## src/rtl/nmcu_lane_dispatcher.sv

```systemverilog
// Dispatches CPU instructions round-robin to compute lanes. Responses are
// returned to the CPU in acceptance order through a registered output stage.
module nmcu_lane_dispatcher #(
    parameter int unsigned NUM_LANES   = 4,
    parameter int unsigned INSTR_WIDTH = 64,
    parameter int unsigned RESP_WIDTH  = 64,
    parameter int unsigned ORDER_DEPTH = 8
) (
    input  logic                            clk,
    input  logic                            rst_n,
    input  logic                            cpu_instr_valid,
    input  logic [INSTR_WIDTH-1:0]          cpu_instruction,
    output logic                            cpu_instr_ready,
    output logic [NUM_LANES-1:0]            lane_cmd_valid_o,
    output logic [INSTR_WIDTH-1:0]          lane_cmd_o,
    input  logic [NUM_LANES-1:0]            lane_cmd_ready_i,
    input  logic [NUM_LANES-1:0]            lane_resp_valid_i,
    input  logic [NUM_LANES*RESP_WIDTH-1:0] lane_resp_i,
    output logic [NUM_LANES-1:0]            lane_resp_ready_o,
    output logic                            nmcu_resp_valid_o,
    input  logic                            nmcu_resp_ready_i,
    output logic [RESP_WIDTH-1:0]           nmcu_response_o,
    output logic [$clog2(ORDER_DEPTH+1)-1:0] outstanding_o,
    output logic                            protocol_err_o
);

    localparam int unsigned LW = (NUM_LANES > 1) ? $clog2(NUM_LANES) : 1;
    localparam int unsigned PW = (ORDER_DEPTH > 1) ? $clog2(ORDER_DEPTH) : 1;
    localparam int unsigned CW = $clog2(ORDER_DEPTH + 1);

    typedef enum logic [0:0] {StIdle, StIssue} state_e;

    state_e                 state_q, state_d;
    logic [NUM_LANES-1:0]   busy_q, busy_d;
    logic [LW-1:0]          rr_ptr_q;
    logic [LW-1:0]          sel_q;
    logic [INSTR_WIDTH-1:0] instr_q;
    logic                   run_q;
    logic [LW-1:0]          order_mem [ORDER_DEPTH];
    logic [PW-1:0]          wr_ptr_q, rd_ptr_q;
    logic [CW-1:0]          count_q;
    logic                   resp_valid_q;
    logic [RESP_WIDTH-1:0]  resp_q;
    logic                   err_q;

    logic                   free_found;
    logic [LW-1:0]          free_idx;
    logic [LW-1:0]          rr_next;
    logic                   accept;
    logic                   cmd_fire;
    logic [LW-1:0]          head;
    logic                   fifo_nonempty;
    logic                   out_free;
    logic                   resp_fire;
    logic [RESP_WIDTH-1:0]  head_resp;
    logic                   idle_resp;

    // First free lane at or above rr_ptr, wrapping around.
    always_comb begin
        free_found = 1'b0;
        free_idx   = '0;
        for (int unsigned i = 0; i < NUM_LANES; i++) begin
            if (!free_found && !busy_q[(32'(rr_ptr_q) + i) % NUM_LANES]) begin
                free_found = 1'b1;
                free_idx   = LW'((32'(rr_ptr_q) + i) % NUM_LANES);
            end
        end
    end

    // Handshake decode, order-FIFO head and output-stage availability.
    always_comb begin
        rr_next         = LW'((32'(free_idx) + 1) % NUM_LANES);
        // run_q holds ready low until the first edge after reset release.
        cpu_instr_ready = run_q && (state_q == StIdle) && (count_q < CW'(ORDER_DEPTH)) &&
                          free_found;
        accept          = cpu_instr_ready && cpu_instr_valid;
        cmd_fire        = (state_q == StIssue) && lane_cmd_ready_i[sel_q];
        head            = order_mem[rd_ptr_q];
        fifo_nonempty   = (count_q != '0);
        out_free        = !resp_valid_q || nmcu_resp_ready_i;
        resp_fire       = fifo_nonempty && out_free && lane_resp_valid_i[head];
        head_resp       = lane_resp_i[32'(head)*RESP_WIDTH +: RESP_WIDTH];
        idle_resp       = |(lane_resp_valid_i & ~busy_q);
        lane_resp_ready_o = (fifo_nonempty && out_free) ? (NUM_LANES'(1) << head) : '0;
        lane_cmd_valid_o  = (state_q == StIssue) ? (NUM_LANES'(1) << sel_q) : '0;
        lane_cmd_o        = instr_q;
        nmcu_resp_valid_o = resp_valid_q;
        nmcu_response_o   = resp_q;
        outstanding_o     = count_q;
        protocol_err_o    = err_q;
    end

    // Next-state logic for the issue FSM and lane busy bits.
    always_comb begin
        state_d = state_q;
        busy_d  = busy_q;
        unique case (state_q)
            StIdle:  if (accept) state_d = StIssue;
            StIssue: if (cmd_fire) state_d = StIdle;
            default: state_d = StIdle;
        endcase
        // Freed and newly claimed lanes are always distinct: only free lanes are claimed.
        if (resp_fire) busy_d[head] = 1'b0;
        if (accept) busy_d[free_idx] = 1'b1;
    end

    // Control state, order FIFO and registered response stage.
    always_ff @(posedge clk or negedge rst_n) begin
        if (!rst_n) begin
            state_q      <= StIdle;
            busy_q       <= '0;
            rr_ptr_q     <= '0;
            sel_q        <= '0;
            instr_q      <= '0;
            run_q        <= 1'b0;
            wr_ptr_q     <= '0;
            rd_ptr_q     <= '0;
            count_q      <= '0;
            resp_valid_q <= 1'b0;
            resp_q       <= '0;
            err_q        <= 1'b0;
            for (int unsigned i = 0; i < ORDER_DEPTH; i++) order_mem[i] <= '0;
        end else begin
            run_q   <= 1'b1;
            state_q <= state_d;
            busy_q  <= busy_d;
            if (accept) begin
                instr_q             <= cpu_instruction;
                sel_q               <= free_idx;
                rr_ptr_q            <= rr_next;
                order_mem[wr_ptr_q] <= free_idx;
                wr_ptr_q            <= PW'((32'(wr_ptr_q) + 1) % ORDER_DEPTH);
            end
            if (resp_fire) begin
                rd_ptr_q <= PW'((32'(rd_ptr_q) + 1) % ORDER_DEPTH);
            end
            if (accept && !resp_fire) begin
                count_q <= count_q + CW'(1);
            end else if (!accept && resp_fire) begin
                count_q <= count_q - CW'(1);
            end
            if (resp_fire) begin
                resp_valid_q <= 1'b1;
                resp_q       <= head_resp;
            end else if (nmcu_resp_ready_i) begin
                resp_valid_q <= 1'b0;
            end
            if (idle_resp) err_q <= 1'b1;
        end
    end

endmodule

```

## config.mk

```make
export PLATFORM = asap7
export DESIGN_NAME = nmcu_lane_dispatcher
export DESIGN_NICKNAME = d
export VERILOG_FILES = /design/src/rtl/nmcu_lane_dispatcher.sv
export SDC_FILE = /design/constraint.sdc
export NUM_CORES = 1
export LEC_CHECK = 0
export BUFFER_PORTS_ARGS = -buffer_cell BUFx2_ASAP7_75t_R
export CAP_MARGIN = 20
export CORE_ASPECT_RATIO = 0.75
export CORE_MARGIN = 2
export CORE_UTILIZATION = 44
export CORNER = BC
export CTS_CLUSTER_SIZE = 10
export DETAILED_ROUTE_END_ITERATION = 7
export GPL_ROUTABILITY_DRIVEN = 1
export PLACE_DENSITY = 0.72
export SYNTH_ARGS = -nofsm -noshare
export SYNTH_HDL_FRONTEND = slang
export SYNTH_SLANG_ARGS = --single-unit
export TNS_END_PERCENT = 20
```

## constraint.sdc

```tcl
# times in ps, capacitances in fF
create_clock -name clk -period 640 [get_ports clk]
set_clock_uncertainty 10 [all_clocks]
set_input_delay 0 -clock clk [delete_from_list [all_inputs] [get_ports clk]]
set_output_delay 0 -clock clk [all_outputs]
set_load 5 [all_outputs]
```

; ---- Word-level counts from Yosys, hierarchy flattened
; Cells that the tools add are included.
[totals]
reg_bits = 166
[classes]
reduce_logical = 28
addsub = 8
n_bitwise = 8
n_mux = 41
n_lt_le_gt_ge = 13
shift = 3
[ops]
columns = operator, count
row1 = variable part select 256 x 9 -> 64 bit, 1
row2 = two-way mux 4 bit, 6
row3 = "< comparator 2 x 3 -> 1 bit, second input constant", 7
row4 = bitwise mux 16 bit, 1
row5 = two-way mux 1 bit, 16
row6 = logical AND 1 bit, 15
row7 = two-way mux 2 bit, 7
row8 = binary-select mux 1 bit (select 2 bit), 6
row9 = bitwise AND 4 bit, 2
row10 = ">= comparator 4 bit, second input constant", 2
row11 = logical NOT 1 bit, 8
row12 = inverter 3 -> 4 bit, 2
row13 = inverter 4 bit, 2
row14 = "left shift 1 x 2 -> 4 bit, first input constant", 2
row15 = "adder 3 x 1 -> 3 bit, second input constant", 2
row16 = binary-select mux 2 bit (select 3 bit), 1
row17 = demux 2 bit (select 3 bit), 1
row18 = "adder 2 x 1 -> 2 bit, second input constant", 2
row19 = "adder 2 bit, second input constant", 2
row20 = "adder 4 x 1 -> 4 bit, second input constant", 1
row21 = demux 1 bit (select 2 bit), 2
row22 = ">= comparator 2 x 1 -> 1 bit, second input constant", 2
row23 = "< comparator 4 x 1 -> 1 bit, second input constant", 1
row24 = "< comparator 4 bit, second input constant", 1
row25 = other kinds (8), 9

; ---- Longest topological paths before layout
; Gate-level depths: netlist of run 1.
[depth]
ltp_word = 18
depth_mapped = 13
ltp_nobuf = 10

; ---- Worst setup path after synthesis of run 1
; OpenSTA, ideal clock, no wires.
[synth_timing]
path_kind = reg2reg
from = register rd_ptr_q[0]
to = register count_q[1], in the netlist outstanding_o[1]
setup_time_ps = 14.8
period_less_slack_ps = 355.5
n_path_buf = 3
stages_incl_launch_ff = 14
t_required_ps = 615.2
arrival_ps = 330.7
slack_ps = 284.5
path_cell_list = DFFASRHQNx1 -> BUFx6f -> AND2x2 -> AO21x1 -> OAI22x1 -> NOR3x1 -> OA211x2 -> BUFx3 -> BUFx4f -> OR3x1 -> FAx1 -> AND2x2 -> OAI22x1 -> AND3x1
[synth_between]
elab_chain_len = 10
word_cells_on_any_way = 12
classes_between = 6 x mux / 1 x bitwise / 5 x reduce/logical
[synth_lines]
columns = element, line_no
row1 = "start, declared", 40  ; logic [PW-1:0] wr_ptr_q, rd_ptr_q;
row2 = "start signal, assigned", 135  ; rd_ptr_q <= PW'((32'(rd_ptr_q) + 1) % ORDER_DEPTH);
row3 = inverter 3 -> 4 bit (implied by the code) *, 78  ; head = order_mem[rd_ptr_q];
row4 = binary-select mux 2 bit (select 3 bit) *, 78
row5 = two-way mux 2 bit (implied by the code) * (2 in series), 78
row6 = binary-select mux 1 bit (select 2 bit) *, 81  ; resp_fire = fifo_nonempty && out_free && lane_resp_valid_i[head];
row7 = two-way mux 1 bit (implied by the code) *, 81
row8 = logical AND 1 bit *, 81
row9 = logical NOT 1 bit, 137  ; if (accept && !resp_fire) begin
row10 = logical AND 1 bit, 137
row11 = two-way mux 4 bit / nonzero test 2 bit (equally long branches), --
row12 = "end signal, assigned", 138  ; count_q <= count_q + CW'(1);
row13 = "end signal, assigned", 140  ; count_q <= count_q - CW'(1);
row14 = "end, declared", 41  ; logic [CW-1:0] count_q;
; Every way passes the cells marked *; elsewhere a longest branch is shown, timed or not. The select of a mux whose other input is x is not followed.
; A chain may end at the register's enable or synchronous reset.

; ---- Worst setup path in the final report of run 1
[layout_timing]
from = register rd_ptr_q[0]
to = register resp_q[31], in the netlist nmcu_response_o[31]
[layout_between]
elab_chain_len = 7
word_cells_on_any_way = 8
classes_between = 1 x shift / 5 x mux / 1 x bitwise / 1 x reduce/logical
[layout_lines]
columns = element, line_no
row1 = inverter 3 -> 4 bit (implied by the code) *, 78
row2 = binary-select mux 2 bit (select 3 bit) *, 78
row3 = two-way mux 2 bit (implied by the code) * (2 in series), 78
row4 = branches (longest 3 deep; another with variable part select 256 x 9 -> 64 bit), --
row5 = "end signal, assigned", 144  ; resp_q <= head_resp;
row6 = "end, declared", 43  ; logic [RESP_WIDTH-1:0] resp_q;
; Mark *: on every way between the ends. The select of a mux whose other input is x is not followed.

==> qor.yml, run 1 <==
outcome: "finished with violations"
violations: "negative hold slack"
fillers: 1447
async_flop_share_pct: 100
ys_types: 31
whs_ps: -17.6
slew_viol_final: 0
die_y_um: 20.3
wirelength_um: 6520
required_ps: 685
wl_per_cell_um: 2.42
dr.first_iter.drc_count: 439
dp_hpwl_um: 3820
postCtsSetupRepairBufs: 0
yosysWarnings: 1
fmax_ghz: 1.90
rows: 59
synthXorXnorAreaFrac_pct: 0.718
root_buffer: "BUFx8"
postSynthAreaPerCell_um2: 0.133
drc: 0
m2_length_um: 1760
wl_m3_um: 3240
synth_area_leaders: "DFFASRHQNx1, OA21x2, AO21x1"
use_m4_pct: 6.45
num_antenna_cells: 0
gp_congestion: 0.568
clk_pin_slew_ps: 11
syn2layout_area_growth_pct: 68.5
hold_viol_final: 16
h-tree-depth: 4
cts.sinks: 166
cts_hold_buf: 375
ant_nets: 0
syn_area_um2: 156
cts_buffers: 17
synth_seq_cells: 166
num_vias: 18535
dieArea_um2: 524
clock_latency_ps: 61
cp-start-kind: "flop"
path_class: "reg -> reg"
crit_path_end_kind: "flop"
synth_compound_area_share_pct: 36.9
rsz0062_at_grt: "false"
ys.flop_type: "DFFASRHQNx1"
regArea_um2: 62.9
ys_top_cells_by_count: "DFFASRHQNx1, INVx1, AO21x1"
final_layout_size_suffix_gt1_share_pct: 59.4
initial_core_util_pct: 45.2
slew_headroom_pct: 26.7
use_m2_pct: 23.9
grt.busiest_layer: "M3"
tritoncts: "done"
synth_adder_area_share_pct: 0.131
grt_pass1_vias: 14789
io_buffers: 474
post-synth-top-area-cell: "DFFASRHQNx1"
grt_max_degree: 131
post-route-period-util_pct: 82.2
setup-tns-final_ps: 0
min_path_type: "in -> reg"
netlist_instances: 1173
cts_resized: 0
clk_path_buf_depth: 2
cap_viol_max_count: 0
core_um2: 346
grt.m3_usage_pct: 24.2
synth-simple-area-share_pct: 12.0
drt_pass1_iterations: 4
die_w_um: 25.8
multi_input_area_um2: 78.1
nNetsFinal: 2902
ys_seq_area_share_pct: 40.2
finalSetupViolations: 0
synth_comb_area_leader: "compound AO/OA/AOI/OAI gates"
crit_fanout: 41
yosysMostFrequentCell: "DFFASRHQNx1"
arrival_ps: 570
worst_pin_slew_ps: 235
finalCriticalPeriod_ps: 526
wl_m4_um: 958
gr-usage-all-layers_pct: 12.4
ios: 475
grt_pass1_wl_um: 8290
synth_top_area_share_pct: 40.2
via_per_inst: 6.86
overflow: 0
[path summary, 6_finish.rpt]
kind | startpoint | end | slack, ps | cells after the start
max | rd_ptr_q[0]$_DFFE_PN0P_ | nmcu_response_o[31]$_DFFE_PN0P_ | 114 | 13
min | lane_resp_i[133] | nmcu_response_o[5]$_DFFE_PN0P_ | -18 | 6
max reg2reg | rd_ptr_q[0]$_DFFE_PN0P_ | nmcu_response_o[31]$_DFFE_PN0P_ | 114 | 13
min reg2reg | order_mem[0]$_DFFE_PN0P_ | order_mem[0]$_DFFE_PN0P_ | 39 | 2
max in group asynchronous | rst_n | nmcu_response_o[17]$_DFFE_PN0P_ | 481 | 8
min in group asynchronous | rst_n | lane_cmd_o[19]$_DFFE_PN0P_ | 13 | 7
[metal layers]
layer | vias up | share of wire [%]
M1 | 6665 | -
M2 | 9612 | 27
M3 | 1836 | 50
M4 | 414 | 15
M5 | 6 | 8.6
M6 | 2 | 0
M7 | - | 0
[placed cells by master, fill, tap and decap left out, types with 64 or more instances in the layout]
cell / synthesis / final
TIEHIx1: 1 / 167
OR3x1: 72 / 72
AND3x1: 74 / 74
AO21x1: 153 / 153
INVx1: 161 / 161
AOI21x1: 66 / 66
OA21x2: 144 / 144
DFFASRHQNx1: 166 / 166
BUFx2: 99 / 1303
OAI21x1: 68 / 68
AOI211x1: 64 / 64
[per-stage QoR]
step	worst slack (ps)	std cells	instance area (um2)	util [%]	hold slack [ps]
final	114	2700	264	76.2	-17.6
after global placement	174	1839	195	56.5	-0.895
after global routing	99.1	2700	264	76.2	-18.0
after detailed placement	169	1840	196	56.6	-0.550
after CTS	146	2247	230	66.6	-45.8
after floorplan	284	1339	164	-	-26.9
[state kept, by name, indices dropped and copies added (netlist names)]
| name | cells |
|---|---|
| lane_cmd_o | 64 |
| nmcu_resp_valid_o | 1 |
| rr_ptr_q | 2 |
| wr_ptr_q | 3 |
| order_mem | 16 |
| run_q | 1 |
| state_q | 1 |
| protocol_err_o | 1 |
| rd_ptr_q | 3 |
| nmcu_response_o | 64 |
| outstanding_o | 4 |
| busy_q | 4 |
| sel_q | 2 |
[worst max-delay path, stage by stage, from the launching register on]
cell	delay, ps
DFFASRHQNx1	71
INVx1	32
AO21x1	25
OAI22x1	75
NOR2x2	112
BUFx6f	44
BUFx3	32
AOI211x1	14
BUFx2	18
AO21x1	13
BUFx2	14
BUFx2	13
OAI21x1	7
BUFx2	17
[cell type report]
type | count | area share, %
tie cells | 167 | 2.77
flip-flops and latches | 166 | 23.9
well taps | 118 | 1.31
repair buffers | 1321 | 36.9
clock inverters | 8 | 0.360
multi-input cells | 735 | 29.7
inverters | 161 | 2.67
clock buffers | 24 | 2.41
[kinds of logic after synthesis]
logic type | after synthesis
AOI/OAI and AO/OA | 516
xor gates and xnor gates | 7
adders and majority gates | 1
buffers and inverters | 271
DFF | 166
other | 1
and+or+nand+nor | 211
Power of run 1 is left out: the tool's default activity adds up to more than one toggle a clock period on the data nets, which glitch-free logic cannot reach.
==> run 2, diff against run 1 <==
--- a/config.mk
+++ b/config.mk
@@ -14,7 +14,7 @@
 export CTS_CLUSTER_SIZE = 10
 export DETAILED_ROUTE_END_ITERATION = 7
 export GPL_ROUTABILITY_DRIVEN = 1
-export PLACE_DENSITY = 0.72
+export PLACE_DENSITY = 0.75
 export SYNTH_ARGS = -nofsm -noshare
 export SYNTH_HDL_FRONTEND = slang
 export SYNTH_SLANG_ARGS = --single-unit
==> constraint.sdc (replaced) <==
# times in ps, capacitances in fF
create_clock -name clk -period 480 [get_ports clk]
set_clock_uncertainty 10 [all_clocks]
set_input_delay 0 -clock clk [delete_from_list [all_inputs] [get_ports clk]]
set_output_delay 0 -clock clk [all_outputs]
set_load 5 [all_outputs]
==> run 2 against run 1 <==
Net effect: the flow still finishes with violations (negative hold slack); routed wire length up 3.2%; via count grew 1.5%; first-iteration DRC count increased by 4.3%; die area unchanged; clock-buffer cell count decreased by 3; non-clock buffer count is 9 higher; critical endpoint is now nmcu_response_o[57]$_DFFE_PN0P_; core utilization up 0.47 points; worst hold slack improved by 2.1 ps; final cell count increased by 0.30%; register-to-register slack got worse by 93 ps; worst setup slack worse by 93 ps.
==> qor.yml, run 2 (synthesized netlist as in run 1, its figures left out) <==
die_y_um: 20.3
outcome: "finished with violations"
io_buffers: 474
min_path_type: "in -> reg"
whs_ps: -15.5
dr.first_iter.drc_count: 458
dp_hpwl_um: 3900
overflow: 0
tritoncts: "done"
path_class: "reg -> reg"
placed_cells: 1844
clk_path_buf_depth: 2
final_cell_count_no_fill: 2708
dieArea_um2: 524
slew_viol_final: 0
ant_nets: 0
wirelength_um: 6730
setup-tns-final_ps: 0
num_vias: 18814
grt_pass1_wl_um: 8370
root_buffer: "BUFx8"
worst_pin_slew_ps: 216
initial_core_util_pct: 45.2
placed_area_um2: 196
finalCriticalPeriod_ps: 459
wl_per_cell_um: 2.49
violations: "negative hold slack"
clock_latency_ps: 62
hold_viol_final: 16
finalSetupViolations: 0
drc: 0
drt_pass1_iterations: 4
gr-usage-all-layers_pct: 12.5
die_w_um: 25.8
final_area_um2: 265
syn2layout_area_growth_pct: 69.5
clk_pin_slew_ps: 12
r2r_end: "nmcu_response_o[57]$_DFFE_PN0P_"
min_from: "lane_resp_i[179]"
r2r-start: "rd_ptr_q[0]$_DFFE_PN0P_"
rsz0062_at_grt: "false"
fmax_ghz: 2.18
post-route-period-util_pct: 95.5
crit_path_end_kind: "flop"
h-tree-depth: 4
ios: 475
rr_worst_depth: 13
cp-start-kind: "flop"
crit_fanout: 98
core_um2: 346
final_layout_size_suffix_gt1_share_pct: 59.5
num_antenna_cells: 0
r2r_slack_ps: 21
required_ps: 515
cts_resized: 0
final_cell_mix: "BUFx2, TIEHIx1, DFFASRHQNx1"
fillers: 1327
cap_viol_max_count: 0
cts_buffers: 17
cts.sinks: 166
grt_pass1_vias: 14833
endpoint: "nmcu_response_o[57]$_DFFE_PN0P_"
final_common_cell: "BUFx2"
gp_congestion: 0.582
nNetsFinal: 2911
rows: 59
grt_max_degree: 131
via_per_inst: 6.95
postCtsSetupRepairBufs: 0
arrival_ps: 493
slew_headroom_pct: 32.4
crit_start: "rd_ptr_q[0]$_DFFE_PN0P_"
run 2: cell count changes in the layout (fill, tap and decap cells not counted), moves of 2 or more:
cell	before	now
INVx5	3	6
BUFx3	14	17
INVx4	2	0
CKINVDCx6p67	0	2
BUFx16f	18	20
run 2: layer usage:
layer  global-route usage [%]  share of wire (%)  vias up  wire length (um)
M1                          -                  -     6682                 -
M3                       24.4                 50     1973              3360
M4                       6.55                 15      417              1010
M6                          0                  0        4                 0
M7                          0                  0        -                 0
M2                       24.5                 27     9734              1800
M5                       6.29                8.3        4               560
run 2: how the worst min path moves through the flow:
stage,to,slack [ps],depth (start not counted)
final,nmcu_response_o[51]$_DFFE_PN0P_,-15,6
after global routing,nmcu_response_o[51]$_DFFE_PN0P_,-16,6
after CTS,nmcu_response_o[33]$_DFFE_PN0P_,-44,4
after detailed placement,nmcu_resp_valid_o$_DFFE_PN0P_,-0.1,2
after global placement,nmcu_resp_valid_o$_DFFE_PN0P_,-0.7,2
after floorplan,busy_q[0]$_DFF_PN0_,-27,0
run 2: repair_timing:
action / in CTS / in global routing
endpoints found under the setup margin: 0 / 0
endpoints found under the hold margin: 224 / 110
hold buffers: 378 / 452
run 2: critical path, stage by stage (launching register included):
cell         delay [ps]
DFFASRHQNx1          71
INVx1                33
AO21x1               25
OAI22x1              28
BUFx6f               26
BUFx16f              28
OA21x2               39
AOI211x1              9
BUFx2                20
AO21x1               15
BUFx2                14
BUFx2                13
OAI21x1               8
BUFx2                18
run 2: stage by stage:
stage | setup slack, ps | util [%]
floorplan | 124 | -
finish | 21.4 | 76.7
detailed placement | 86.3 | 56.7
CTS | 66.9 | 66.9
global route | 27.8 | 76.7
global placement | 96.8 | 56.6
run 2: area by class of cell:
cell class,instances,area [um2],share of cell area (%)
inverters,161,7.04,2.66
tie cells,167,7.30,2.76
clock inverters,10,1.46,0.550
well taps,118,3.44,1.30
repair buffers,1330,98.6,37.2
clock buffers,21,6.18,2.33
multi-input cells,735,78.1,29.5
flip-flops and latches,166,62.9,23.7
Power of run 2 is left out for the same reason.
==> run 3, diff against run 2 <==
--- a/config.mk
+++ b/config.mk
@@ -11,6 +11,7 @@
 export CORE_MARGIN = 2
 export CORE_UTILIZATION = 44
 export CORNER = BC
+export CTS_BUF_LIST = BUFx8_ASAP7_75t_R
 export CTS_CLUSTER_SIZE = 10
 export DETAILED_ROUTE_END_ITERATION = 7
 export GPL_ROUTABILITY_DRIVEN = 1
==> run 3 against run 2 <==
Net effect: the flow finishes with violations (max-slew violations, negative setup slack); final area fell by 3.9%; worst setup slack got worse by 72 ps; maximum frequency fell by 14%; sequential cell count did not move; routed wire length fell by 5.9%; clock-buffer cell count fell by 3; sequential share of layout area rose by 0.95 points; via count fell by 3.8%; critical endpoint is now nmcu_response_o[48]$_DFFE_PN0P_; largest cell class unchanged.
==> qor.yml, run 3 (synthesized netlist as in run 1, its figures left out) <==
num_antenna_cells: 0
violations: "max-slew violations, negative setup slack"
io_buffers: 474
r2r-start: "rd_ptr_q[0]$_DFFE_PN0P_"
grt_pass1_wl_um: 8350
crit_path_end_kind: "flop"
min_from: "lane_resp_valid_i[2]"
final_cell_count_no_fill: 2610
cts.sinks: 166
arrival_ps: 556
placed_area_um2: 196
cap_viol_max_count: 0
overflow: 0
slew_headroom_pct: -66.2
rsz0062_at_grt: "false"
outcome: "finished with violations"
drt_pass1_iterations: 4
fmax_ghz: 1.89
cts_resized: 0
cp_top_family: "compound AO/OA/AOI/OAI gates"
clk_pin_slew_ps: 14
worst_pin_slew_ps: 532
hold_viol_final: 0
drc: 0
clk_path_buf_depth: 2
h-tree-depth: 4
path_buf_inv: 5
rr_worst_depth: 11
root_buffer: "BUFx8"
die_w_um: 25.8
slew_viol_final: 97
wl_per_cell_um: 2.43
grt_max_degree: 131
fin_ws_ps: -50.4
initial_core_util_pct: 45.2
syn2layout_area_growth_pct: 63.0
slowest_stage: "DFFASRHQNx1"
core_um2: 346
num_vias: 18092
clock_latency_ps: 52
dr.first_iter.drc_count: 508
r2r_slack_ps: -50
regArea_um2: 62.9
cp_cell_sequence: "INVx1 > AO21x1 > OAI22x1 > BUFx6f > OA21x2 > AOI211x1 > BUFx2 > AO21x1 > BUFx2 > OAI21x1 > BUFx2"
via_per_inst: 6.93
cpPeakStageDelay_ps: 72
finalCriticalPeriod_ps: 530
path_class: "reg -> reg"
gp_congestion: 0.582
dieArea_um2: 524
multi_input_area_um2: 78.1
nNetsFinal: 2813
holdPathEnd: "protocol_err_o$_DFFE_PN0P_"
cts_buffers: 17
min_path_type: "in -> reg"
cp_common_cell: "BUFx2"
finalSetupViolations: 37
r2r_end: "nmcu_response_o[48]$_DFFE_PN0P_"
ios: 475
ant_nets: 0
cp-start-kind: "flop"
crit_fanout: 129
grt_pass1_vias: 14832
final_area_um2: 255
final_common_cell: "BUFx2"
dp_hpwl_um: 3900
fillers: 1465
final_cell_mix: "BUFx2, TIEHIx1, DFFASRHQNx1"
required_ps: 505
placed_cells: 1844
final_layout_size_suffix_gt1_share_pct: 57.9
gr-usage-all-layers_pct: 12.5
post-route-period-util_pct: 110
wirelength_um: 6340
die_y_um: 20.3
min_path_cells: 5
tritoncts: "done"
rows: 59
## run 3: cell types whose count changed in the layout (fill, tap and decap cells not counted), sizes merged
cell	before	now
BUF	1351	1250
INV	169	172
## run 3: what timing repair did
item                                   4_1_cts  5_1_grt
setup buffers                                0        0
endpoints found under the hold margin      198       73
hold buffers                               378      355
## run 3: layout make-up
class	count	area share (%)
repair buffers	1232	35.8
flip-flops and latches	166	24.7
well taps	118	1.35
clock buffers	18	1.24
tie cells	167	2.87
inverters	161	2.76
clock inverters	13	0.641
multi-input cells	735	30.7
## run 3: routing by layer
layer  track usage (%)  wire [um]  vias up  part of all wire (%)
M1                   -          -     6486                     -
M2                24.7       1780     9445                    28
M3                24.5       3150     1794                    50
M4                6.46        919      363                    15
M5                5.97        490        2                   7.7
M6                   0          0        2                     0
M7                   0          0        -                     0
## run 3: how the worst max path moves through the flow
stage | endpoint | start | cells after the start | slack, ps
2_1_floorplan | outstanding_o[1]$_DFFE_PN0P_ | rd_ptr_q[0]$_DFFE_PN0P_ | 13 | 124
3_3_place_gp | nmcu_response_o[30]$_DFFE_PN0P_ | rd_ptr_q[0]$_DFFE_PN0P_ | 8 | 97
3_5_place_dp | nmcu_response_o[24]$_DFFE_PN0P_ | rd_ptr_q[0]$_DFFE_PN0P_ | 8 | 86
4_1_cts | nmcu_response_o[18]$_DFFE_PN0P_ | rd_ptr_q[0]$_DFFE_PN0P_ | 9 | 68
5_1_grt | nmcu_response_o[48]$_DFFE_PN0P_ | rd_ptr_q[0]$_DFFE_PN0P_ | 11 | 13
6_report | nmcu_response_o[48]$_DFFE_PN0P_ | rd_ptr_q[0]$_DFFE_PN0P_ | 11 | -50
## run 3: per-stage QoR
stage	setup slack [ps]	hold WS (ps)	setup TNS, ps	utilization (%)
after floorplan	124	-26.9	0	-
after global placement	96.8	-0.662	0	56.6
after detailed placement	86.3	-0.129	0	56.7
after CTS	68.2	-35.2	0	66.0
after global routing	13.4	-0.269	0	73.7
final	-50.4	1.45	-1063	73.7
## run 3: worst min-delay path, stage by stage
cell	delay (ps)
BUFx2	11
BUFx2	13
BUFx2	14
AO222x2	18
OR3x1	19
Power of run 3 is left out for the same reason.
